$ cat src/rtl/rr_req_grant_arbiter.sv
// Round-robin req/gnt arbiter with a hold watchdog for one shared clocked resource.
// Optional embedded assertions and covers are enabled by defining RR_ARB_ASSERT_EN.
module rr_req_grant_arbiter #(
   parameter int unsigned N        = 2,
   parameter int unsigned MAX_HOLD = 8,
   localparam int unsigned IDW     = (N > 1) ? $clog2(N) : 1
) (
   input  logic           clk,
   input  logic           rst_n,
   input  logic [N-1:0]   req,
   output logic [N-1:0]   gnt,
   output logic [IDW-1:0] owner,
   output logic           busy,
   output logic           timeout
);

   localparam int unsigned HW = $clog2(MAX_HOLD + 1);

   typedef enum logic [1:0] {IDLE, GRANT, RELEASE} state_t;

   state_t         state_q, state_d;
   logic [N-1:0]   gnt_d;
   logic [IDW-1:0] owner_d;
   logic           busy_d;
   logic           timeout_d;
   logic [HW-1:0]  hold_q, hold_d;
   logic [IDW-1:0] last_q, last_d;

   logic           found;
   logic [IDW-1:0] winner;

   // First requester after the last winner, wrapping modulo N.
   always_comb begin
      int unsigned    idx;
      logic [IDW-1:0] sel;
      found  = 1'b0;
      winner = '0;
      idx    = 0;
      sel    = '0;
      for (int unsigned i = 1; i <= N; i++) begin
         idx = int'(last_q) + i;
         if (idx >= N) idx = idx - N;
         sel = IDW'(idx);
         if (!found && req[sel]) begin
            found  = 1'b1;
            winner = sel;
         end
      end
   end

   always_ff @(posedge clk or negedge rst_n) begin
      if (!rst_n) begin
         state_q <= IDLE;
         gnt     <= '0;
         owner   <= '0;
         busy    <= 1'b0;
         timeout <= 1'b0;
         hold_q  <= '0;
         last_q  <= IDW'(N - 1);
      end else begin
         state_q <= state_d;
         gnt     <= gnt_d;
         owner   <= owner_d;
         busy    <= busy_d;
         timeout <= timeout_d;
         hold_q  <= hold_d;
         last_q  <= last_d;
      end
   end

   always_comb begin
      state_d   = state_q;
      gnt_d     = gnt;
      owner_d   = owner;
      busy_d    = busy;
      timeout_d = 1'b0;
      hold_d    = hold_q;
      last_d    = last_q;
      case (state_q)
         IDLE: begin
            if (found) begin
               gnt_d   = N'(1) << winner;
               owner_d = winner;
               busy_d  = 1'b1;
               last_d  = winner;
               hold_d  = HW'(1);
               state_d = GRANT;
            end
         end
         GRANT: begin
            if (!req[owner]) begin
               gnt_d   = '0;
               busy_d  = 1'b0;
               hold_d  = '0;
               state_d = RELEASE;
            end else if (hold_q == HW'(MAX_HOLD)) begin
               gnt_d     = '0;
               busy_d    = 1'b0;
               hold_d    = '0;
               timeout_d = 1'b1;
               state_d   = RELEASE;
            end else begin
               hold_d = hold_q + HW'(1);
            end
         end
         RELEASE: state_d = IDLE;
         default: begin
            gnt_d   = '0;
            busy_d  = 1'b0;
            hold_d  = '0;
            state_d = IDLE;
         end
      endcase
   end

`ifdef RR_ARB_ASSERT_EN
   logic [N-1:0] prev_gnt;

   // Most recent non-zero grant, used to spot an ownership change.
   always_ff @(posedge clk or negedge rst_n) begin
      if (!rst_n)    prev_gnt <= '0;
      else if (busy) prev_gnt <= gnt;
   end

   a_onehot:  assert property (@(posedge clk) disable iff (!rst_n) $onehot0(gnt));
   a_busy:    assert property (@(posedge clk) disable iff (!rst_n) busy == (|gnt));
   a_owner:   assert property (@(posedge clk) disable iff (!rst_n) busy |-> gnt[owner]);
   a_gap:     assert property (@(posedge clk) disable iff (!rst_n) $fell(busy) |=> (gnt == '0));
   a_hold:    assert property (@(posedge clk) disable iff (!rst_n) hold_q <= HW'(MAX_HOLD));
   a_timeout: assert property (@(posedge clk) disable iff (!rst_n) timeout |-> !busy);
   c_handoff: cover property (@(posedge clk) disable iff (!rst_n)
                              busy && (prev_gnt != '0) && (gnt != prev_gnt));
   c_timeout: cover property (@(posedge clk) disable iff (!rst_n) timeout);
`else
   // Assertions and covers compiled out.
`endif

endmodule

$ cat config.mk
export PLATFORM = ihp-sg13g2
export DESIGN_NAME = rr_req_grant_arbiter
export DESIGN_NICKNAME = d
export VERILOG_FILES = /design/src/rtl/rr_req_grant_arbiter.sv
export SDC_FILE = /design/constraint.sdc
export NUM_CORES = 1
export LEC_CHECK = 0
export BUFFER_PORTS_ARGS = -buffer_cell sg13g2_buf_2
export CAP_MARGIN = 20
export CORE_AREA = 18 18 81 84
export CTS_CLUSTER_DIAMETER = 150
export DETAILED_ROUTE_END_ITERATION = 10
export DIE_AREA = 0 0 99 102
export HOLD_SLACK_MARGIN = 0.15
export PLACE_DENSITY_LB_ADDON = 0.2
export SYNTH_ARGS = -nofsm -noshare
export SYNTH_HDL_FRONTEND = slang
export SYNTH_SLANG_ARGS = --single-unit
$ cat constraint.sdc
create_clock -name clk -period 1.4 [get_ports clk]
set_input_delay 0.14 -clock clk [delete_from_list [all_inputs] [get_ports clk]]
set_output_delay 0.14 -clock clk [all_outputs]
set_load 0.01 [all_outputs]
Yosys cells after proc, flatten, opt, wreduce, memory -nomap -nowiden
Index checks and enable logic that the tools add are counted.
Word-level totals
  bits in registers: 12
  bits of input ports: 4
  output and inout bits: 5
  word-level logic and storage cells: 62
Cells by class
  add/subtract/negate cells: 5
  order comparisons: 5
  equal/unequal tests: 5
  shifts and indexed selects: 1
  mux-type cells: 31
  bitwise operators: 1
  reductions and logical operators: 7
Operators with widths (number)
  $mux 1: 18
  $mux 2: 6
  $mux 4: 3
  $pmux 4 s3: 1
  $lt 1x2->1 const B: 3
  $pmux 2 s3: 1
  $reduce_and 2->1: 3
  $add 4x1->4 const B: 1
  $eq 4x4->1 const B: 1
  $pmux 2 s2: 1
  $add 1x2->3 const B: 1
  $ge 3x2->1 const B: 1
  $ne 3x3->1 const B: 1
  $pmux 1 s3: 1
  $reduce_and 3->1: 1
  $add 1x1->2 const B: 1
  $eq 2x1->1 const B: 1
  $eq 2x2->1 const B: 1
  $ge 2x2->1 const B: 1
  $logic_not 2->1: 1
  $ne 2x2->1 const B: 1
  $shl 1x1->2 const A: 1
  $sub 1x1->1 const B: 2
  $logic_and 1x1->1: 1
  2 further kinds: 2

Longest topological paths before layout
Gate-level depths: netlist (run 1).
  word-level depth: 12
  gate-level depth with buffers: 4
  depth with buffers taken out: 4

Worst setup path after synthesis (run 1)
No wires, ideal clock.
  path type: register to register
  start point: reg owner
  end point: reg hold_q[2]
  library setup time: 0.122 ns
  arrival: 0.732 ns
  data required time: 1.278 ns
  slack: 0.546 ns
  stages on the path, launching flop included: 5
  buffers on the path: 0
  clock period less this slack: 0.854 ns
  cells stage by stage: dfrbpq_1 mux2_2 and2_2 a21o_1 mux2_1
Between the ends
  cells in the longest elaborated chain, start to end: 4
RTL lines
  start: declaration: RTL line 12  | output logic [IDW-1:0] owner,
  start signal: assignment: RTL line 63  | owner <= owner_d;
  $mux 1 (implied by the code) (2 in a row): RTL line 91  | if (!req[owner]) begin
  $mux 4: RTL line 91
  $pmux 4 s3: RTL line 79  | case (state_q)
  end signal: assignment: RTL line 66  | hold_q <= hold_d;
  end: declaration: RTL line 26  | logic [HW-1:0] hold_q, hold_d;
No other way between the ends. The select of a mux whose other input is x is not followed.
A chain may end at the register's enable or synchronous reset.

Final worst setup path (run 1)
  start point: reg hold_q[0]
  end point: reg gnt[0]
Between the ends
  cells in the longest elaborated chain, start to end: 3
RTL lines
  $eq 4x4->1: RTL line 96  | end else if (hold_q == HW'(MAX_HOLD)) begin
  $ne 3x3->1 (no source line)
  $reduce_and 3->1 (no source line)
  end signal: assignment: RTL line 62  | gnt <= gnt_d;
  end: declaration: RTL line 11  | output logic [N-1:0] gnt,
No other way between the ends.

==> results of run 1 <==
where the power goes:
part	switching, mW	internal (mW)
combinational	0.160	0.156
sequential	0.0896	0.640
clock	0.0646	0.0429
area by class of cell:
class / instances / area share, %
inverters: 4 / 1.796
multi-input cells: 53 / 40.87
clock buffers: 3 / 2.246
repair buffers: 9 / 6.587
flip-flops and latches: 12 / 48.50
stage by stage:
stage / util, % / hold slack, ns / cell area, µm² / instances / setup WS, ns
after floorplan: - / 0.2370 / 1105 / 69 / 0.5464
after global placement: 29.55 / 0.2983 / 1185 / 78 / 0.4953
after detailed placement: 29.55 / 0.3068 / 1185 / 78 / 0.4552
after CTS: 30.23 / 0.1923 / 1212 / 81 / 0.4439
after global routing: 30.23 / 0.1852 / 1212 / 81 / 0.3753
final: 30.23 / 0.1969 / 1212 / 81 / 0.4646
worst max-delay path: stages, from the launching register on:
cell and delay [ns]:
dfrbpq_1 0.27, nor2_1 0.10, a221oi_1 0.26, a22oi_1 0.14, nor2_1 0.06
sequential cells by signal, summed over array words and instances (netlist names):
| name | cells |
|---|---|
| busy | 1 |
| gnt | 2 |
| hold_q | 4 |
| last_q | 1 |
| owner | 1 |
| state_q | 2 |
| timeout | 1 |
logic make-up (layout without fill, tap and decap cells):
kind of cell	after synthesis	after routing	share of synthesized area (%)
simple gates	34	34	25.78
compound gates	17	17	15.60
flops	12	12	53.20
buf+inv	4	16	1.971
mux	2	2	3.448
worst paths after layout:
check / to / cells after the start / start
worst min-delay path: gnt[1]$_DFFE_PN0P_ / 1 / rst_n
worst max register to register: gnt[0]$_DFFE_PN0P_ / 4 / hold_q[0]$_DFFE_PN0P_
min in group clk: last_q$_DFFE_PN1P_ / 3 / req[0]
worst min register to register: busy$_DFFE_PN0P_ / 2 / busy$_DFFE_PN0P_
max in group asynchronous: hold_q[2]$_DFFE_PN0P_ / 2 / rst_n
worst max-delay path: gnt[0]$_DFFE_PN0P_ / 4 / hold_q[0]$_DFFE_PN0P_
routing by layer:
layer | share of wire, % | global-route usage [%]
Metal4 | 0 | 0
Metal2 | 51 | 5.454
Metal3 | 49 | 4.719
Metal5 | 0 | 0
cells in the final DEF, fill, tap and decap left out:
| cell | netlist | layout |
|---|---|---|
| o21ai_1 | 6 | 6 |
| or2_1 | 1 | 1 |
| mux2_1 | 1 | 1 |
| inv_1 | 4 | 4 |
| nor2b_1 | 3 | 3 |
| nand2b_1 | 5 | 5 |
| nor2b_2 | 1 | 1 |
| nor2_1 | 9 | 9 |
| mux2_2 | 1 | 1 |
| a22oi_1 | 1 | 1 |
| buf_1 | 0 | 1 |
| dfrbpq_1 | 12 | 12 |
| buf_2 | 0 | 11 |
| nand2_1 | 9 | 9 |
| a221oi_1 | 1 | 1 |
| nand3_1 | 3 | 3 |
| a21oi_1 | 6 | 6 |
| a21o_1 | 3 | 3 |
| and2_2 | 1 | 1 |
| nand4_1 | 2 | 2 |
==> key figures, run 1 <==
Run status
  – Outcome: complete, no violations

Synth
  – Synth Register Bits: 12
  – Synth area leader: dfrbpq_1
  – Mapped Cells: a little under 70
  – Ys Warns: 1
  – Top cells by count, synth: dfrbpq_1 (12), nand2_1 (9), nor2_1 (9), a21oi_1 (6), o21ai_1 (6)
  – Top-count cell post-synth: dfrbpq_1
  – Post-Syn Area per Cell: 16.01 µm²
  – Post-synthesis sequential area ratio: a little over half
  – Synth top area share: ~53%
  – Synth unique cells: 18
  – Top cells by area, synth: dfrbpq_1 (53%), nand2_1 (5.9%), nor2_1 (5.9%)
  – Most used DFF post-synth: dfrbpq_1
  – Synthesized net count: 73
  – Mapped cell area: around 1100 µm²

Finish
  – Area of the multi-input gates: just under 500 µm²
  – Storage cell area: 587.9 µm²
  – Final net count: between 80 and 90
  – Filler cells: about 280
  – Share of layout cells above drive strength 1: 17.28%
  – # diodes: 0
  – Area grow syn2layout: 9.688%

Critical path
  – Critical Path Fanout Max: 8
  – Worst setup EP type: flip-flop
  – Worst reg2reg setup slack: 0.46 ns
  – CP startpoint kind: flip-flop
  – CP Data Arrival Time: 0.98 ns
  – Type of the worst setup path: reg -> reg
  – Critical path data required time: 1.45 ns

Routing
  – Vias after detailed routing: between 400 and 500
  – DR WL Metal4: 0 µm
  – Initial detailed-routing violation count: 51
  – Detailed Routing Iterations Pass 1: 3
  – DR vias/cell: about 6.1
  – Antenna Violating Nets Remaining: 0
  – Metal3 wire length: 832 µm
  – Metal2 Wirelength: around 850 µm
  – Total Wirelength: approximately 1.7 mm
  – Average wire per standard cell: about 21 µm
  – Residual DRC: 0

Timing
  – Max_slew headroom: between 80 and 90%
  – Pins over their fanout limit: 0
  – Post-route minimum period: ~0.94 ns
  – Fmax achieved: 1069 MHz
  – Tightest Pin Transition: around 0.27 ns
  – Final Slew Violations: 0
  – Hold violation total from the final report: 0
  – Setup Total Neg Slack: 0 ns
  – Final period utilization: 66.82%
  – Setup Viol. Count Final: 0
  – RSZ-0062 raised after global routing: false
  – Setup Skew: 0.005664 ns

Clock network
  – Clock sinks: 12
  – Clk slew on worst S/H paths: approximately 0.07 ns
  – Clk root buf: buf_2
  – Hold_buf cts: 0
  – H-tree levels: 1
  – Post-CTS Setup Bufs: 0
  – # resized after CTS: 0
  – CTS tree: built
  – Clock Path Buffers: 2
  – Num CTS Buffers: 3
  – Worst-skew pair later-pin latency: between 0.15 and 0.2 ns

Place
  – # port buffers: 8
  – HPWL after DPL: roughly 1.3 mm
  – GP Congestion: 0.4734

Floorplanning
  – Row cnt: 17
  – Initial Utilization: between 20 and 30%
  – IO Pins: 9
  – Die Wd: 99 µm
  – CORE AREA: ~4000 µm²
  – TAP cells: 0
  – Die Y: approximately 100 µm
  – Die Area: 10100 µm²

Global route
  – First-pass GRT wire length: about 2.7 mm
  – Initial antenna violation count: 0
  – Total GRT Usage: ~2.5%
  – Largest net degree at the start of global routing: 9
  – Vias in the first global route: between 500 and 600
  – Grt ovf: 0

Power and ir drop
  – LEAKAGE: 178.3 nW
  – Pwr Total: between 1 and 1.5 mW
  – Peak supply drop: between 6 and 7 mV
  – Power per cell area: between 900 and 1000 nW/µm²

Flow run
  – Maxcap violations: 0

Hold path
  – Hold Path Class: in -> async
Power figures use the tool's default switching activity.
==> inputs of run 2 (changes only) <==
--- a/config.mk
+++ b/config.mk
@@ -5,6 +5,7 @@
 export SDC_FILE = /design/constraint.sdc
 export NUM_CORES = 1
 export LEC_CHECK = 0
+export ABC_AREA = 1
 export BUFFER_PORTS_ARGS = -buffer_cell sg13g2_buf_2
 export CAP_MARGIN = 20
 export CORE_AREA = 18 18 81 84
==> constraint.sdc (replaced) <==
create_clock -name clk -period 0.95 [get_ports clk]
set_input_delay 0.095 -clock clk [delete_from_list [all_inputs] [get_ports clk]]
set_output_delay 0.095 -clock clk [all_outputs]
set_load 0.01 [all_outputs]
==> key figures, run 2 <==
Run status
  – Outcome: complete, no violations

Synth
  – Mapped Cells: 69 (unchanged)
  – Top cells by area, synth: dfrbpq_1 (55%), nand2_2 (9.1%), nand2_1 (8.1%)
  – Synth unique cells: 14 (-4)
  – Synth area leader: dfrbpq_1
  – Post-synthesis sequential area ratio: 54.82% (+1.6 points)
  – Ys Warns: 1 (unchanged)
  – Synth top area share: 54.82% (+1.6 points)
  – Synthesized net count: 73 (unchanged)
  – Mapped cell area: 1072 µm² (-3.0%)
  – Most used DFF post-synth: dfrbpq_1
  – Post-Syn Area per Cell: 15.54 µm² (-3.0%)
  – Synth Register Bits: 12 (unchanged)
  – Top cells by count, synth: dfrbpq_1 (12), nand2_1 (12), nand2_2 (9), nor2_1 (9), inv_1 (8)

Clock network
  – CTS tree: built
  – Post-CTS Setup Bufs: 0 (unchanged)
  – Clock Path Buffers: 2 (unchanged)
  – Num CTS Buffers: 3 (unchanged)
  – Clock sinks: 12 (unchanged)
  – H-tree levels: 1 (unchanged)
  – # resized after CTS: 0 (unchanged)
  – Clk root buf: buf_2
  – Clk slew on worst S/H paths: 0.07 ns (about the same)
  – Worst-skew pair later-pin latency: 0.17 ns (about the same)
  – Hold_buf cts: 0 (unchanged)

Flow run
  – Maxcap violations: 0 (unchanged)

Floorplanning
  – TAP cells: 0 (unchanged)
  – CORE AREA: 4010 µm² (unchanged)
  – Die Wd: 99 µm (unchanged)
  – IO Pins: 9 (unchanged)
  – Die Y: 102 µm (unchanged)
  – Initial Utilization: 26.74% (-0.81 points)
  – Row cnt: 17 (unchanged)
  – Die Area: 10100 µm² (unchanged)

Timing
  – Final period utilization: 81.71% (+15 points)
  – Setup Viol. Count Final: 0 (unchanged)
  – Fmax achieved: 1288 MHz (+21%)
  – Setup ws final: 0.1738 ns (-0.2908 ns)
  – RSZ-0062 raised after global routing: false
  – Setup Total Neg Slack: 0 ns (unchanged)
  – Hold violation total from the final report: 0 (unchanged)
  – Pins over their fanout limit: 0 (unchanged)
  – Post-route minimum period: 0.7762 ns (-0.1592 ns)
  – Final Slew Violations: 0 (unchanged)
  – Max_slew headroom: 94.27% (+5.1 points)
  – Setup Skew: 0.003231 ns (-0.002433 ns)
  – Tightest Pin Transition: 0.1436 ns (-0.1272 ns)

Critical path
  – Worst r2r src: hold_q[0]$_DFFE_PN0P_
  – FF-to-FF End: hold_q[3]$_DFFE_PN0P_
  – Critical path data required time: 0.99 ns (-0.46 ns)
  – CP startpoint kind: flip-flop
  – Critical Path Fanout Max: 5 (-3)
  – R2r worst-path depth: 5 (+1)
  – CP Data Arrival Time: 0.82 ns (-0.16 ns)
  – Worst reg2reg setup slack: 0.17 ns (-0.29 ns)
  – Worst setup EP type: flip-flop
  – Type of the worst setup path: reg -> reg

Hold path
  – Hold Path Class: in -> async

Global route
  – Largest net degree at the start of global routing: 8 (-1)
  – Grt ovf: 0 (unchanged)
  – Initial antenna violation count: 0 (unchanged)
  – Vias in the first global route: 480 (-5.7%)
  – First-pass GRT wire length: 2.808 mm (+3.5%)
  – Total GRT Usage: 2.649% (+0.11 points)

Finish
  – # diodes: 0 (unchanged)
  – Storage cell area: 587.9 µm² (unchanged)
  – Share of layout cells above drive strength 1: 32.10% (+15 points)
  – Max FFs per register: 4 (unchanged)
  – Final net count: 87 (unchanged)
  – Filler cells: 275 (-1.1%)
  – Area of the multi-input gates: 404.6 µm² (-18%)
  – Largest registers: hold_q (4), gnt (2), state_q (2)
  – Commonest non-fill, non-tap cells in the layout: nand2_1 (12), dfrbpq_1 (12), buf_2 (12)
  – Largest Register: hold_q
  – Fin cells: 81 (unchanged)
  – Design Area, Final: 1181 µm² (-2.5%)
  – Area grow syn2layout: 10.15%

Place
  – Post-Place Setup Slack: 0.2052 ns (-0.2500 ns)
  – GP Congestion: 0.4893 (+3.4%)
  – HPWL after DPL: 1.284 mm (-3.3%)
  – Placed insts: 78 (unchanged)
  – # port buffers: 8 (unchanged)
  – Cell Area, Placed: 1154 µm² (-2.6%)

Routing
  – Vias after detailed routing: 429 (-14%)
  – Total Wirelength: 1.661 mm (-1.4%)
  – Residual DRC: 0 (unchanged)
  – Detailed Routing Iterations Pass 1: 2 (-1)
  – Average wire per standard cell: 20.51 µm (-1.4%)
  – DR vias/cell: 5.296 (-14%)
  – Initial detailed-routing violation count: 35 (-31%)
  – Antenna Violating Nets Remaining: 0 (unchanged)

Power and ir drop
  – Power per cell area: 1353 nW/µm² (+42%)
  – Peak supply drop: 8.766 mV (+32%)
  – LEAKAGE: 180.5 nW (+1.2%)
run 2: cell count changes in the layout (fill, tap and decap cells not counted), moves of 2 or more:
cell,delta
a21o_1,-3
inv_1,+4
inv_2,+2
inv_4,+2
nand2_1,+3
nand2_2,+9
nand2b_1,-5
nand4_1,-2
nor2b_1,-2
o21ai_1,-3
xnor2_1,+2
run 2: cell families after synthesis:
kind of cell | after synthesis | share of synthesized area (%)
AOI/OAI and AO/OA | 9 | 7.780
buffers and inverters | 12 | 7.445
and+or+nand+nor | 34 | 27.24
xor gates and xnor gates | 2 | 2.707
DFF | 12 | 54.82
run 2: layer usage:
metal / wire length (µm) / share of wire (%) / track usage [%] / vias up
Metal5: 0 / 0 / 0 / -
Metal4: 0 / 0 / 0 / 0
Metal3: 842 / 51 / 4.794 / 0
Metal2: 818 / 49 / 5.877 / 184
Metal1: - / - / - / 245
run 2: worst max path at each step:
| stage | start | end | slack (ns) |
|---|---|---|---|
| after global placement | owner$_DFFE_PN0P_ | hold_q[0]$_DFFE_PN0P_ | 0.20 |
| after CTS | hold_q[0]$_DFFE_PN0P_ | hold_q[3]$_DFFE_PN0P_ | 0.19 |
| after detailed placement | hold_q[3]$_DFFE_PN0P_ | gnt[0]$_DFFE_PN0P_ | 0.21 |
| after global routing | hold_q[0]$_DFFE_PN0P_ | hold_q[3]$_DFFE_PN0P_ | 0.08 |
| final | hold_q[0]$_DFFE_PN0P_ | hold_q[3]$_DFFE_PN0P_ | 0.17 |
| after floorplan | owner$_DFFE_PN0P_ | hold_q[3]$_DFFE_PN0P_ | 0.27 |
run 2: worst max-delay path, cell delays in order, from the launching register on:
cell and delay, ns:
dfrbpq_1 0.24, nand2_1 0.12, nor2_1 0.09, xnor2_1 0.10, nand2_1 0.06, o21ai_1 0.04
run 2: layout make-up:
| cell class | count | area share (%) |
|---|---|---|
| inverters | 12 | 6.759 |
| clock buffers | 3 | 2.304 |
| repair buffers | 9 | 6.912 |
| flip-flops and latches | 12 | 49.77 |
| multi-input cells | 45 | 34.26 |
run 2: report_power, final:
group / internal [mW] / switching (mW)
registers: 0.923 / 0.0775
clock network: 0.0633 / 0.100
logic: 0.170 / 0.264
run 2: per-stage QoR:
step                      util [%]  hold WS (ns)  power [mW]
after floorplan                  -        0.1920       1.305
after global placement       28.78        0.2812       1.453
after detailed placement     28.78        0.2822       1.453
after CTS                    29.46        0.1526       1.617
after global routing         29.46        0.1573       1.704
final                        29.46        0.1592       1.599
